Note: the PDK is modified. The flow below ran on IHP SG13G2 with a modified .lib file, in which the cells' delays, pin capacitances and power were randomly rescaled. The results are therefore not those of the original IHP SG13G2. The other PDK files (.lef, .gds, wire RC) are unchanged.

`config.mk`:
```
export PLATFORM = ihp-sg13g2
export DESIGN_NAME = alu_sequencer
export DESIGN_NICKNAME = d
export VERILOG_FILES = /design/src/rtl/alu_sequencer.sv
export SDC_FILE = /design/constraint.sdc
export NUM_CORES = 1
export LEC_CHECK = 0
export BUFFER_PORTS_ARGS = -buffer_cell sg13g2_buf_2
export CORE_MARGIN = 20
export CORE_UTILIZATION = 51
export CTS_BUF_LIST = sg13g2_buf_16
export CTS_CLUSTER_DIAMETER = 100
export DETAILED_ROUTE_END_ITERATION = 8
export LIB_FILES = /design/modified/sg13g2_stdcell_typ_1p20V_25C.lib
export PLACE_DENSITY = 0.8
export SLEW_MARGIN = 20
export SYNTH_ARGS = -nofsm -noshare
export SYNTH_HDL_FRONTEND = slang
export SYNTH_SLANG_ARGS = --single-unit
export TNS_END_PERCENT = 20
```
`constraint.sdc`:
```
create_clock -name clk -period 1 [get_ports clk]
set_input_delay 0.25 -clock clk [delete_from_list [all_inputs] [get_ports clk]]
set_output_delay 0.25 -clock clk [all_outputs]
set_load 0.005 [all_outputs]
```
`src/rtl/alu_sequencer.sv`:
```
// Moore sequencer driving register-file / accumulator-ALU transfers on a shared data bus.
// state | meaning
// IDLE  | ready for a command
// LOAD  | rs1 onto bus, accumulator loads it
// OP    | rs2 onto bus, accumulator adds it
// WB    | accumulator onto bus, register file captures into rd
// ERR   | unsupported opcode, one-cycle error pulse
module alu_sequencer #(
  parameter int REG_ADDR_W = 5,
  parameter int OP_W       = 4
) (
  input  logic                  clk,
  input  logic                  rst,
  input  logic                  cmd_valid,
  output logic                  cmd_ready,
  input  logic [OP_W-1:0]       cmd_op,
  input  logic [REG_ADDR_W-1:0] cmd_rs1,
  input  logic [REG_ADDR_W-1:0] cmd_rs2,
  input  logic [REG_ADDR_W-1:0] cmd_rd,
  output logic                  reg_rd_en,
  output logic [REG_ADDR_W-1:0] reg_rd_addr,
  output logic                  reg_wr_en,
  output logic [REG_ADDR_W-1:0] reg_wr_addr,
  output logic                  alu_wr,
  output logic                  alu_rd,
  output logic [OP_W-1:0]       alu_op,
  output logic                  done,
  output logic                  err
);

  localparam logic [OP_W-1:0] OP_MOVE = '0;
  localparam logic [OP_W-1:0] OP_ADD  = OP_W'(4'b1000);

  typedef enum logic [2:0] {
    S_IDLE,
    S_LOAD,
    S_OP,
    S_WB,
    S_ERR
  } state_t;

  state_t                  state_q, state_d;
  logic [OP_W-1:0]         op_q;
  logic [REG_ADDR_W-1:0]   rs1_q, rs2_q, rd_q;
  logic                    accept;

  assign accept = (state_q == S_IDLE) && cmd_valid;

  always_ff @(posedge clk) begin
    if (rst) begin
      state_q <= S_IDLE;
      op_q    <= '0;
      rs1_q   <= '0;
      rs2_q   <= '0;
      rd_q    <= '0;
    end else begin
      state_q <= state_d;
      if (accept) begin
        op_q  <= cmd_op;
        rs1_q <= cmd_rs1;
        rs2_q <= cmd_rs2;
        rd_q  <= cmd_rd;
      end
    end
  end

  always_comb begin
    state_d     = state_q;
    cmd_ready   = 1'b0;
    reg_rd_en   = 1'b0;
    reg_rd_addr = '0;
    reg_wr_en   = 1'b0;
    reg_wr_addr = '0;
    alu_wr      = 1'b0;
    alu_rd      = 1'b0;
    alu_op      = OP_MOVE;
    done        = 1'b0;
    err         = 1'b0;
    case (state_q)
      S_IDLE: begin
        cmd_ready = 1'b1;
        if (cmd_valid) begin
          state_d = ((cmd_op == OP_MOVE) || (cmd_op == OP_ADD)) ? S_LOAD : S_ERR;
        end
      end
      S_LOAD: begin
        reg_rd_en   = 1'b1;
        reg_rd_addr = rs1_q;
        alu_wr      = 1'b1;
        alu_op      = OP_MOVE;
        state_d     = (op_q == OP_ADD) ? S_OP : S_WB;
      end
      S_OP: begin
        reg_rd_en   = 1'b1;
        reg_rd_addr = rs2_q;
        alu_wr      = 1'b1;
        alu_op      = OP_ADD;
        state_d     = S_WB;
      end
      S_WB: begin
        alu_rd      = 1'b1;
        // x0 is hardwired zero: the command completes but nothing is written
        reg_wr_en   = (rd_q != '0);
        reg_wr_addr = rd_q;
        done        = 1'b1;
        state_d     = S_IDLE;
      end
      S_ERR: begin
        err     = 1'b1;
        state_d = S_IDLE;
      end
      default: state_d = S_IDLE;
    endcase
  end

endmodule

```
`ihp-sg13g2_excerpts/config.mk`:
```
# Excerpt of ihp-sg13g2/config.mk
# A value set with ?= is a default, which the design's own settings replace.
export DONT_USE_CELLS += \
sg13g2_lgcp_1 \
sg13g2_sighold \
sg13g2_slgcp_1 \
sg13g2_dfrbp_2
export CORE_MARGIN ?= 17.5
export PLACE_DENSITY ?= 0.65
export MIN_ROUTING_LAYER    ?= Metal2
export MAX_ROUTING_LAYER    ?= Metal5
```
`ihp-sg13g2_excerpts/tech.lef`:
```
# Excerpt of ihp-sg13g2/lef/sg13g2_tech.lef
LAYER Metal2
  TYPE ROUTING ;
  DIRECTION VERTICAL ;
  PITCH 0.48 ;
  WIDTH 0.20 ;
END Metal2
LAYER Metal3
  TYPE ROUTING ;
  DIRECTION HORIZONTAL ;
  PITCH 0.42 ;
  WIDTH 0.20 ;
END Metal3
LAYER Metal4
  TYPE ROUTING ;
  DIRECTION VERTICAL ;
  PITCH 0.48 ;
  WIDTH 0.20 ;
END Metal4
LAYER Metal5
  TYPE ROUTING ;
  DIRECTION HORIZONTAL ;
  PITCH 0.42 ;
  WIDTH 0.20 ;
END Metal5
# Excerpt of ihp-sg13g2/lef/sg13g2_stdcell.lef
SITE CoreSite
  CLASS CORE ;
  SIZE 0.48 BY 3.78 ;
END CoreSite
```
`ihp-sg13g2_excerpts/setRC.tcl`:
```
# Excerpt of ihp-sg13g2/setRC.tcl
# kohm/um and pF/um, for estimates until the routed wires are extracted.
set_layer_rc -layer Metal2 -resistance 2.53519E-03 -capacitance 1.69121E-04
set_layer_rc -layer Metal3 -resistance 1.54329E-03 -capacitance 1.82832E-04
set_layer_rc -layer Metal4 -resistance 6.31424E-04 -capacitance 1.66454E-04
set_layer_rc -layer Metal5 -resistance 6.84051E-04 -capacitance 8.57431E-05
set_wire_rc -signal -resistance 2.07259E-03 -capacitance 1.73072E-04
set_wire_rc -clock -resistance 2.48603E-03 -capacitance 1.44812E-04
```
`ihp-sg13g2_excerpts/modified/cells.lib`:
```
/* modified .lib: these are not the original PDK's values */
/* Excerpt of the modified library that the flow read. Cells: for some kinds of gate, the type with
   the most instances after synthesis (run 1). Some cells of the worst setup path after synthesis
   (run 1) are included. Some of that path's arcs have their delay table, with only the index points
   near the path's slews and loads. The other tables are samples, cut to their first index points.
   Other cells, attributes and tables are omitted. */
/* /design/modified/sg13g2_stdcell_typ_1p20V_25C.lib (modified) */
library (sg13g2_stdcell_typ_1p20V_25C) {
  delay_model : table_lookup;
  capacitive_load_unit (1,pf);
  leakage_power_unit : "1pW";
  time_unit : "1ns";
  voltage_unit : "1V";
  nom_voltage : 1.2;
  power_lut_template (POWER_7x7ds1) {
    variable_1 : input_transition_time;
    variable_2 : total_output_net_capacitance;
  }
  lu_table_template (TIMING_DELAY_7x7ds1) {
    variable_1 : input_net_transition;
    variable_2 : total_output_net_capacitance;
  }
  power_lut_template (passive_POWER_7x1ds1) {
    variable_1 : input_transition_time;
  }
  cell (sg13g2_a21oi_1) {
    area : 9.072;
    cell_leakage_power : 314.812;
    pin (Y) {
      direction : "output";
      function : "!((A1*A2)+B1)";
      max_capacitance : 0.3;
      timing () {
        related_pin : "A1";
        timing_sense : negative_unate;
        timing_type : combinational;
        cell_rise (TIMING_DELAY_7x7ds1) {
          index_1 ("0.0186, 0.0966, 0.174");
          index_2 ("0.001, 0.0234, 0.039");
          values ( \
            "0.0370591, 0.141175, 0.212301", \
            "0.0573918, 0.166818, 0.238279", \
            "0.0685219, 0.188377, 0.260747" \
          );
        }
      }
      internal_power () {
        related_pin : "B1";
        rise_power (POWER_7x7ds1) {
          index_1 ("0.0186, 0.0966, 0.174");
          index_2 ("0.001, 0.0234");
          values ( \
            "0.00233707, 0.00280336", \
            "0.00227512, 0.00254401", \
            "0.0024356, 0.00246423" \
          );
        }
      }
    }
    pin (A1) {
      direction : "input";
      capacitance : 0.00213988;
    }
    pin (A2) {
      direction : "input";
      capacitance : 0.00216514;
    }
    pin (B1) {
      direction : "input";
      capacitance : 0.00204359;
    }
  }
  cell (sg13g2_and2_1) {
    area : 9.072;
    cell_leakage_power : 255.955;
    pin (X) {
      direction : "output";
      function : "(A*B)";
      max_capacitance : 0.3;
      timing () {
        related_pin : "B";
        timing_sense : positive_unate;
        timing_type : combinational;
        cell_rise (TIMING_DELAY_7x7ds1) {
          index_1 ("0.0186, 0.0966, 0.174");
          index_2 ("0.001, 0.0234");
          values ( \
            "0.0829113, 0.163457", \
            "0.119085, 0.200554", \
            "0.143746, 0.226617" \
          );
        }
      }
    }
    pin (A) {
      direction : "input";
      capacitance : 0.0021866;
    }
    pin (B) {
      direction : "input";
      capacitance : 0.00218106;
    }
  }
  cell (sg13g2_buf_1) {
    area : 7.2576;
    cell_leakage_power : 163.269;
    pin (X) {
      direction : "output";
      function : "A";
      max_capacitance : 0.3;
      timing () {
        related_pin : "A";
        timing_sense : positive_unate;
        timing_type : combinational;
        cell_rise (TIMING_DELAY_7x7ds1) {
          index_1 ("0.0186, 0.0966, 0.174");
          index_2 ("0.001, 0.0234, 0.039");
          values ( \
            "0.0318086, 0.0738016, 0.10169", \
            "0.0531036, 0.0955059, 0.12344", \
            "0.0664243, 0.109299, 0.13718" \
          );
        }
      }
    }
    pin (A) {
      direction : "input";
      capacitance : 0.00165227;
    }
  }
  cell (sg13g2_dfrbpq_1) {
    area : 48.9888;
    cell_leakage_power : 1414.13;
    pin (Q) {
      direction : "output";
      function : "IQ";
      max_capacitance : 0.3;
      timing () {
        related_pin : "CLK";
        timing_sense : non_unate;
        timing_type : rising_edge;
        cell_rise (TIMING_DELAY_7x7ds1) {
          index_1 ("0.0186, 0.0966");
          index_2 ("0.001, 0.0234, 0.039");
          values ( \
            "0.17038, 0.241496, 0.28871", \
            "0.211332, 0.283075, 0.330416" \
          );
        }
      }
    }
    pin (CLK) {
      direction : "input";
      capacitance : 0.00207726;
      internal_power () {
        rise_power (passive_POWER_7x1ds1) {
          index_1 ("0.0186, 0.0966");
          values ( \
            "0.0161283, 0.0155643" \
          );
        }
      }
    }
    pin (D) {
      direction : "input";
      capacitance : 0.00106471;
    }
    pin (RESET_B) {
      direction : "input";
      capacitance : 0.00381499;
    }
    ff (IQ,IQN) {
      clear : "RESET_B'";
      clocked_on : "CLK";
      next_state : "D";
    }
  }
  cell (sg13g2_inv_1) {
    area : 5.4432;
    cell_leakage_power : 96.3949;
    pin (Y) {
      direction : "output";
      function : "!(A)";
      max_capacitance : 0.3;
      timing () {
        related_pin : "A";
        timing_sense : negative_unate;
        timing_type : combinational;
        cell_rise (TIMING_DELAY_7x7ds1) {
          index_1 ("0.0186, 0.0966");
          index_2 ("0.001, 0.0234");
          values ( \
            "0.0180969, 0.0747093", \
            "0.0350534, 0.112094" \
          );
        }
      }
    }
    pin (A) {
      direction : "input";
      capacitance : 0.00232263;
    }
  }
  cell (sg13g2_nand2_1) {
    area : 7.2576;
    cell_leakage_power : 110.494;
    pin (Y) {
      direction : "output";
      function : "!(A*B)";
      max_capacitance : 0.3;
      timing () {
        related_pin : "A";
        timing_sense : negative_unate;
        timing_type : combinational;
        cell_rise (TIMING_DELAY_7x7ds1) {
          index_1 ("0.0186, 0.0966, 0.174");
          index_2 ("0.001, 0.0234");
          values ( \
            "0.0143123, 0.054722", \
            "0.0275345, 0.0815932", \
            "0.034133, 0.102884" \
          );
        }
      }
      internal_power () {
        related_pin : "B";
        rise_power (POWER_7x7ds1) {
          index_1 ("0.0186, 0.0966, 0.174");
          index_2 ("0.001, 0.0234, 0.039");
          values ( \
            "0.00203324, 0.00218702, 0.0021613", \
            "0.00187423, 0.00204513, 0.00205055", \
            "0.00199549, 0.00198085, 0.00201953" \
          );
        }
      }
    }
    pin (A) {
      direction : "input";
      capacitance : 0.00268391;
    }
    pin (B) {
      direction : "input";
      capacitance : 0.00276965;
    }
  }
  cell (sg13g2_nor2_1) {
    area : 7.2576;
    cell_leakage_power : 131.019;
    pin (Y) {
      direction : "output";
      function : "!(A+B)";
      max_capacitance : 0.3;
    }
    pin (A) {
      direction : "input";
      capacitance : 0.00246295;
    }
    pin (B) {
      direction : "input";
      capacitance : 0.00236444;
    }
  }
  cell (sg13g2_nor2b_1) {
    area : 9.072;
    pin (Y) {
      direction : "output";
      function : "!(A+!B_N)";
      max_capacitance : 0.3;
      timing () {
        related_pin : "B_N";
        timing_sense : positive_unate;
        timing_type : combinational;
        cell_rise (TIMING_DELAY_7x7ds1) {
          index_1 ("0.0186, 0.0966, 0.174");
          index_2 ("0.001, 0.0234");
          values ( \
            "0.0754851, 0.213359", \
            "0.1107, 0.248834", \
            "0.133338, 0.271662" \
          );
        }
      }
    }
    pin (A) {
      direction : "input";
      capacitance : 0.00236802;
    }
    pin (B_N) {
      direction : "input";
      capacitance : 0.0018354;
    }
  }
  cell (sg13g2_or4_1) {
    area : 14.5152;
    cell_leakage_power : 327.648;
    pin (X) {
      direction : "output";
      function : "(A+B+C+D)";
      max_capacitance : 0.3;
      timing () {
        related_pin : "A";
        timing_sense : positive_unate;
        timing_type : combinational;
        cell_rise (TIMING_DELAY_7x7ds1) {
          index_1 ("0.0186, 0.0966");
          index_2 ("0.001, 0.0234, 0.039");
          values ( \
            "0.0641725, 0.130331, 0.172307", \
            "0.105098, 0.171112, 0.213102" \
          );
        }
      }
    }
    pin (A) {
      direction : "input";
      capacitance : 0.00209616;
    }
    pin (B) {
      direction : "input";
      capacitance : 0.00202269;
    }
    pin (C) {
      direction : "input";
      capacitance : 0.00199616;
    }
    pin (D) {
      direction : "input";
      capacitance : 0.00192965;
    }
  }
  cell (sg13g2_tiehi) {
    area : 7.2576;
    cell_leakage_power : 77.8086;
    pin (L_HI) {
      direction : "output";
      function : "1";
    }
  }
}
```
# results with the modified .lib
== Use of the excerpt's cells after synthesis (run 1) ==
{| class="wikitable"
|+ Cells by type
! cell !! count !! area (um^2)
|-
| nand2_1 || 29 || 210.5
|-
| dfrbpq_1 || 22 || 1077.8
|-
| a21oi_1 || 13 || 117.9
|-
| buf_1 || 10 || 72.6
|-
| and2_1 || 8 || 72.6
|-
| nor2_1 || 5 || 36.3
|-
| nor2b_1 || 4 || 36.3
|-
| inv_1 || 2 || 10.9
|-
| or4_1 || 1 || 14.5
|-
| tiehi || 1 || 7.3
|-
| other types (12) || 40 || 556.8
|-
| all cells || 135 || 2213.4
|}

== Cell delays on the worst setup path before layout (run 1) ==
Ideal clock, no wire load.

* Kind: register -> output
* Clock arrival at the launching flip-flop: 0.0000 ns

{| class="wikitable"
|+ Arc by arc
! cell !! pins !! edges !! input transition (ns) !! fanout !! load (pF) !! arc delay (ns) !! arrival at the output (ns)
|-
| dfrbpq_1 || CLK -> Q || rise -> rise || 0.0000 || 7 || 0.0183 || 0.2154 || 0.2154
|-
| nor2b_1 || B_N -> Y || rise -> rise || 0.0910 || 2 || 0.0041 || 0.1272 || 0.3426
|-
| and2_1 || B -> X || rise -> rise || 0.0560 || 1 || 0.0017 || 0.1027 || 0.4452
|-
| buf_1 || A -> X || rise -> rise || 0.0260 || 8 || 0.0200 || 0.0695 || 0.5147
|-
| and2_1 || B -> X || rise -> rise || 0.0577 || 1 || 0.0050 || 0.1155 || 0.6302
|}

* Arrival time: 0.6302 ns
* Required time: 0.7500 ns
* Slack: 0.1198 ns

# results with the modified .lib
==> qor.yml, run 1 <==
reg2regPathDepth: 6
nFillCells: 195
grt_pass1_wl_um: 6730
io_buffer_count: 39
synthXorXnorAreaFrac_pct: 0
grt_pass1_vias: 1071
drt_iter0_drc: 53
hpwl_um: 3440
layout-drive-gt1-share_pct: 35.6
slew_headroom_pct: 93.6
worst-slew-pin-transition_ns: 0.161
crit_fanout: 8
fin_crit_sh_pct: 94.0
netlist_instances: 135
rsz0062_at_grt: "yes"
multiInputGateArea_um2: 905
die-width_um: 106
nNetsFinal: 227
drt_drc_violations_left: 0
yosys-top-cells-area: "dfrbpq_1 49%, nand2_1 9.5%, a21oi_2 6.6%"
clkLatencyLatePin_ns: 0.08
utilization_pct: 73.1
end_kind: "output port"
setup_viol: 0
yosysTopAreaCell: "dfrbpq_1"
synth_compound_area_share_pct: 14.3
period_minus_slack_ns: 0.940
grt_max_degree: 9
ant_nets: 0
dr_wl_metal3_um: 1830
antenna_found_initial: 0
ff_latch_area_um2: 1080
place_congestion: 0.509
dr.pass1.iters: 4
worst_setup_path_start_kind: "register"
fmax_mhz: 1060
cts.sinks: 22
rows: 16
timing.rr.start: "state_q[1]"
holdPathEnd: "rs2_q[2]"
worstPathArrival_ns: 0.69
slew_viol_final: 0
track_usage_pct: 5.62
taps: 0
pin_count: 43
p_leak_nw: 136
core_area_um2: 3950
dieArea_um2: 11200
cts_tree: "built"
status: "finished, final reports clean"
overflow: 0
syn_to_final_growth_pct: 30.4
die_y_um: 106
min-delay-start: "rs2_q[2]"
power_mw: 3.14
synth-simple-area-share_pct: 26.3
worstSetupPathType: "register to output port"
power.density_nw_per_um2: 1090
avgSynthCellArea_um2: 16.4
start_util_pct: 56.1
wl_metal4_um: 9
vias: 1003
muxShareOfSynthArea_pct: 0
ys_types: 22
min_path_type: "register to register"
r2r-end: "rs1_q[2]"
syn-cell-area_um2: 2210
hold_buffers: 0
required_ns: 0.75
routedWlPerCell_um: 21.2
h-tree-depth: 2
min_path_cells: 2
ys.flop_type: "dfrbpq_1"
cts_made_buffers: 5
drv_fanout: 0
fin_skew_ns: 0.000565
rrSetupSlack_ns: 0.13
synth-seq-cells: 22
viasPerCell: 4.89
yosysSeqAreaShare_pct: 48.7
synth_comb_area_leader: "simple AND/OR/NAND/NOR gates"
max-vdd-ir-drop_mv: 23.1
dp_slack_ns: 0.0841
final_hold_viol_count: 0
timing.final.ws_setup_ns: 0.0596
path_clk_slew_ns: 0.01
diodes: 0
yosysWarnings: 1
metal2_length_um: 2500
wirelength_um: 4340
maxCapViolations: 0
yosysTopAreaCellShare_pct: 48.7
ctsLongestPathBuffers: 2
root_buffer: "buf_16"
## kinds of logic after synthesis
family	after synthesis
other	2
flip-flops	22
AND/OR/NAND/NOR	67
AO/OA/AOI/OAI	28
buffers and inverters	16
## worst max path at each step
stage	slack, ns	endpoint	from	cells after the start
2_1_floorplan	0.12	reg_wr_addr[0]	state_q[1]	4
3_3_place_gp	0.11	reg_rd_addr[0]	state_q[0]	5
3_5_place_dp	0.08	reg_wr_addr[2]	state_q[2]	4
4_1_cts	0.02	reg_wr_addr[1]	state_q[2]	4
5_1_grt	-0.01	reg_wr_addr[1]	state_q[1]	4
6_report	0.06	reg_wr_addr[1]	state_q[1]	4
## critical path: stages (launching register included)
cell	delay [ns]
dfrbpq_1	0.18
nor2b_2	0.11
and2_2	0.16
and2_1	0.12
buf_2	0.05
## layout make-up
type / instances / area share [%]
clock inverter: 2 / 0.377
inverter: 2 / 0.377
multi-input combinational: 95 / 31.4
clock buffer: 5 / 7.86
timing repair buffer: 54 / 16.3
sequential: 22 / 37.4
tie: 25 / 6.29
## report_power, final
part           switching (mW)  internal (mW)
registers              0.0242           1.88
clock network           0.227          0.759
logic                   0.127          0.120
## flip-flops by register name, indices dropped and copies added (netlist names)
register and count:
rd_q 5, rs1_q 5, rs2_q 5, op_q 4, state_q 3
## through the flow
step                      hold slack, ns  area [um2]  TNS (ns)  std cells
final                              0.276        2890         0        205
after global routing               0.288        2890   -0.0129        205
after CTS                          0.276        2870         0        204
after detailed placement           0.272        2630         0        197
after global placement             0.268        2630         0        197
after floorplan                    0.260        2380         0        158
## what timing repair did
action,4_1_cts,5_1_grt
gates cloned,0,0
pin swaps,0,3
gates resized for setup,2,4
setup buffers,0,1
setup endpoints to repair,7,11
## placed cells by master, fill, tap and decap left out
cell type	instances
nor2b_2	1
nand2b_1	3
a22oi_1	5
buf_16	5
nand3b_1	1
nor3_1	3
nand2_2	10
dfrbpq_2	1
buf_2	44
or2_1	1
nor2_1	5
inv_1	4
tiehi	22
nor2b_1	3
nor4_1	1
a21oi_1	13
and2_2	1
a21oi_2	10
buf_1	10
nor3_2	1
or4_1	1
nand2_1	29
dfrbpq_1	21
tielo	3
and2_1	7
## routing by layer
| metal | part of all wire (%) | vias to the layer above | global-route usage (%) |
|---|---|---|---|
| Metal1 | - | 568 | - |
| Metal2 | 58 | 431 | 15.4 |
| Metal3 | 42 | 4 | 8.03 |
| Metal4 | 0.21 | 0 | 0 |
| Metal5 | 0 | - | 0 |
## cell usage after synthesis, types with 2 or more instances
| cell type | instances |
|---|---|
| nand2_1 | 29 |
| buf_16 | 2 |
| nand2_2 | 10 |
| nor2_1 | 5 |
| dfrbpq_1 | 22 |
| buf_1 | 10 |
| and2_1 | 8 |
| a21oi_1 | 13 |
| nor2b_1 | 4 |
| nor3_1 | 3 |
| a21oi_2 | 10 |
| buf_8 | 2 |
| inv_1 | 2 |
| nand2b_1 | 3 |
| a22oi_1 | 5 |
No activity file was read; power rests on OpenSTA's default activity.
==> inputs of run 2 (changes only) <==
--- a/config.mk
+++ b/config.mk
@@ -7,12 +7,12 @@
 export LEC_CHECK = 0
 export BUFFER_PORTS_ARGS = -buffer_cell sg13g2_buf_2
 export CORE_MARGIN = 20
-export CORE_UTILIZATION = 51
+export CORE_UTILIZATION = 46
 export CTS_BUF_LIST = sg13g2_buf_16
 export CTS_CLUSTER_DIAMETER = 100
 export DETAILED_ROUTE_END_ITERATION = 8
 export LIB_FILES = /design/modified/sg13g2_stdcell_typ_1p20V_25C.lib
-export PLACE_DENSITY = 0.8
+export PLACE_DENSITY = 0.76
 export SLEW_MARGIN = 20
 export SYNTH_ARGS = -nofsm -noshare
 export SYNTH_HDL_FRONTEND = slang
==> constraint.sdc (replaced) <==
create_clock -name clk -period 0.8 [get_ports clk]
set_input_delay 0.2 -clock clk [delete_from_list [all_inputs] [get_ports clk]]
set_output_delay 0.2 -clock clk [all_outputs]
set_load 0.005 [all_outputs]
# results with the modified .lib
==> qor.yml, run 2 (synthesized netlist as in run 1, its figures left out) <==
status: "complete, but fails checks"  # was finished, final reports clean
violations: "setup timing"
layout-drive-gt1-share_pct: 40.5  # was 35.6%
hold_buffers: 0  # unchanged
die_y_um: 109  # was 106 um
min_path_type: "primary input to register"  # was register to register
max-vdd-ir-drop_mv: 17.8  # was 23.1 mV
rsz0062_at_grt: "yes"  # unchanged
power_mw: 3.96  # was 3.14 mW
viasPerCell: 5.10  # was 4.89
r2r-end: "rs1_q[0]"  # was rs1_q[2]
place_congestion: 0.510  # was 0.509
maxCapViolations: 0  # unchanged
reg2regPathDepth: 6  # unchanged
tns_ns: -1.22  # was 0 ns
slew_viol_final: 0  # unchanged
routedWlPerCell_um: 22.2  # was 21.2 um
hpwl_um: 3620  # was 3440 um
timing.rr.start: "state_q[1]"  # unchanged
wirelength_um: 4650  # was 4340 um
drt_iter0_drc: 40  # was 53
p_comb_share_pct: 8.7  # was 7.9%
timing.final.ws_setup_ns: -0.130  # was 0.0596 ns
reg.largest.list: "rd_q: 5 flops, rs1_q: 5 flops, rs2_q: 5 flops"  # unchanged
dpl.cell_count: 199  # was 197
period_minus_slack_ns: 0.930
worst_setup_path_start_kind: "register"  # unchanged
intPower_mw: 3.48  # was 2.76 mW
p_leak_nw: 175  # was 136 nW
whs_ns: 0.241  # was 0.276 ns
vias: 1070  # was 1003
antenna_found_initial: 0  # unchanged
cts_made_buffers: 5  # unchanged
crit_fanout: 7  # was 8
clkLatencyLatePin_ns: 0.08  # about the same
seqPwrFrac_pct: 60.1  # was 60.7%
dr.pass1.iters: 4  # unchanged
switching_share_pct: 12.3  # was 12.1%
grt_pass1_vias: 1132  # was 1071
final-instance-count-excl-fill: 210  # was 205
final_cell_mix: "47 x buf_2, 29 x nand2_1, 22 x tiehi"  # was 44 x buf_2, 29 x nand2_1, 22 x tiehi
grt_max_degree: 9  # unchanged
min-delay-start: "rst"  # was rs2_q[2]
path_clk_slew_ns: 0.01  # about the same
cts_tree: "built"  # unchanged
p_switching_mw: 0.487  # was 0.378 mW
fin_skew_ns: 0.000992  # was 0.000565 ns
root_buffer: "buf_16"  # unchanged
syn_to_final_growth_pct: 34.3  # was 30.4%
overflow: 0  # unchanged
rrSetupSlack_ns: -0.01  # was 0.13 ns
pwr-share-clk_pct: 31.2  # was 31.4%
pin_count: 43  # unchanged
end_kind: "output port"  # unchanged
start_util_pct: 49.8  # was 56.1%
dp_slack_ns: -0.0753  # was 0.0841 ns
h-tree-depth: 2  # unchanged
fin_crit_sh_pct: 116
io_buffer_count: 39  # unchanged
nNetsFinal: 232  # was 227
fmax_mhz: 1080
final_hold_viol_count: 0  # unchanged
core_area_um2: 4440  # was 3950 um2
worstSetupPathType: "register to output port"  # unchanged
worst-slew-pin-transition_ns: 0.171  # was 0.161 ns
holdPathEnd: "rd_q[4]"  # was rs2_q[2]
dieArea_um2: 12000  # was 11200 um2
track_usage_pct: 5.55  # was 5.62%
layout_commonest_cell: "buf_2"  # unchanged
drv_fanout: 0  # unchanged
rows: 17  # was 16
grt_pass1_wl_um: 7260  # was 6730 um
required_ns: 0.60  # was 0.75 ns
die-width_um: 109  # was 106 um
taps: 0  # unchanged
diodes: 0  # unchanged
worstPathArrival_ns: 0.73  # was 0.69 ns
min_path_cells: 2  # unchanged
power.density_nw_per_um2: 1330  # was 1090 nW/um2
cts.sinks: 22  # unchanged
ctsLongestPathBuffers: 2  # unchanged
ant_nets: 0  # unchanged
slew_headroom_pct: 93.2  # was 93.6%
drt_drc_violations_left: 0  # unchanged
setup_viol: 16  # was 0
-- run 2: routing by layer --
layer / GRT usage, % / share of wire, % / wire length, um
Metal2: 15.2 / 60 / 2780
Metal3: 7.98 / 40 / 1860
Metal4: 0 / 0.21 / 10
Metal5: 0 / 0 / 0
-- run 2: metrics by stage --
stage,util [%],instance area (um2)
finish,67.0,2970
global route,67.0,2970
CTS,66.2,2940
detailed placement,59.8,2660
global placement,59.8,2660
floorplan,-,2390
-- run 2: what timing repair did --
| action | in CTS | in global routing |
|---|---|---|
| pin swaps | 9 | 10 |
| hold endpoints to repair | 0 | 0 |
| gates resized for setup | 10 | 5 |
| endpoints found under the setup margin | 29 | 34 |
| setup buffers | 2 | 2 |
-- run 2: cell type report --
type | count | area (um2)
clock buffers | 5 | 227
flip-flops and latches | 22 | 1080
tie cells | 25 | 181
clock inverters | 2 | 10.9
fillers | 233 | 1470
inverters | 2 | 10.9
repair buffers | 59 | 537
multi-input cells | 95 | 925
-- run 2: power by group through the flow --
stage          sequential, mW  clock (mW)  combinational (mW)
3_5_place_dp             2.39           0               0.313
4_1_cts                  2.38        1.24               0.333
2_1_floorplan            2.38           0               0.249
5_1_grt                  2.39        1.28               0.385
3_3_place_gp             2.38           0               0.304
6_report                 2.38        1.23               0.347
-- run 2: critical path, stage by stage (launching register included) --
cell	delay, ns
dfrbpq_2	0.20
nor2b_2	0.11
and2_2	0.16
and2_1	0.13
buf_2	0.05
-- run 2: worst max-delay path by stage --
stage / from / end / depth (start not counted)
final: state_q[1] / reg_wr_addr[0] / 4
after global routing: state_q[1] / reg_wr_addr[0] / 4
after CTS: state_q[1] / reg_wr_en / 4
after detailed placement: state_q[1] / reg_wr_addr[3] / 4
after global placement: state_q[1] / reg_wr_addr[0] / 4
after floorplan: state_q[1] / reg_wr_addr[0] / 4
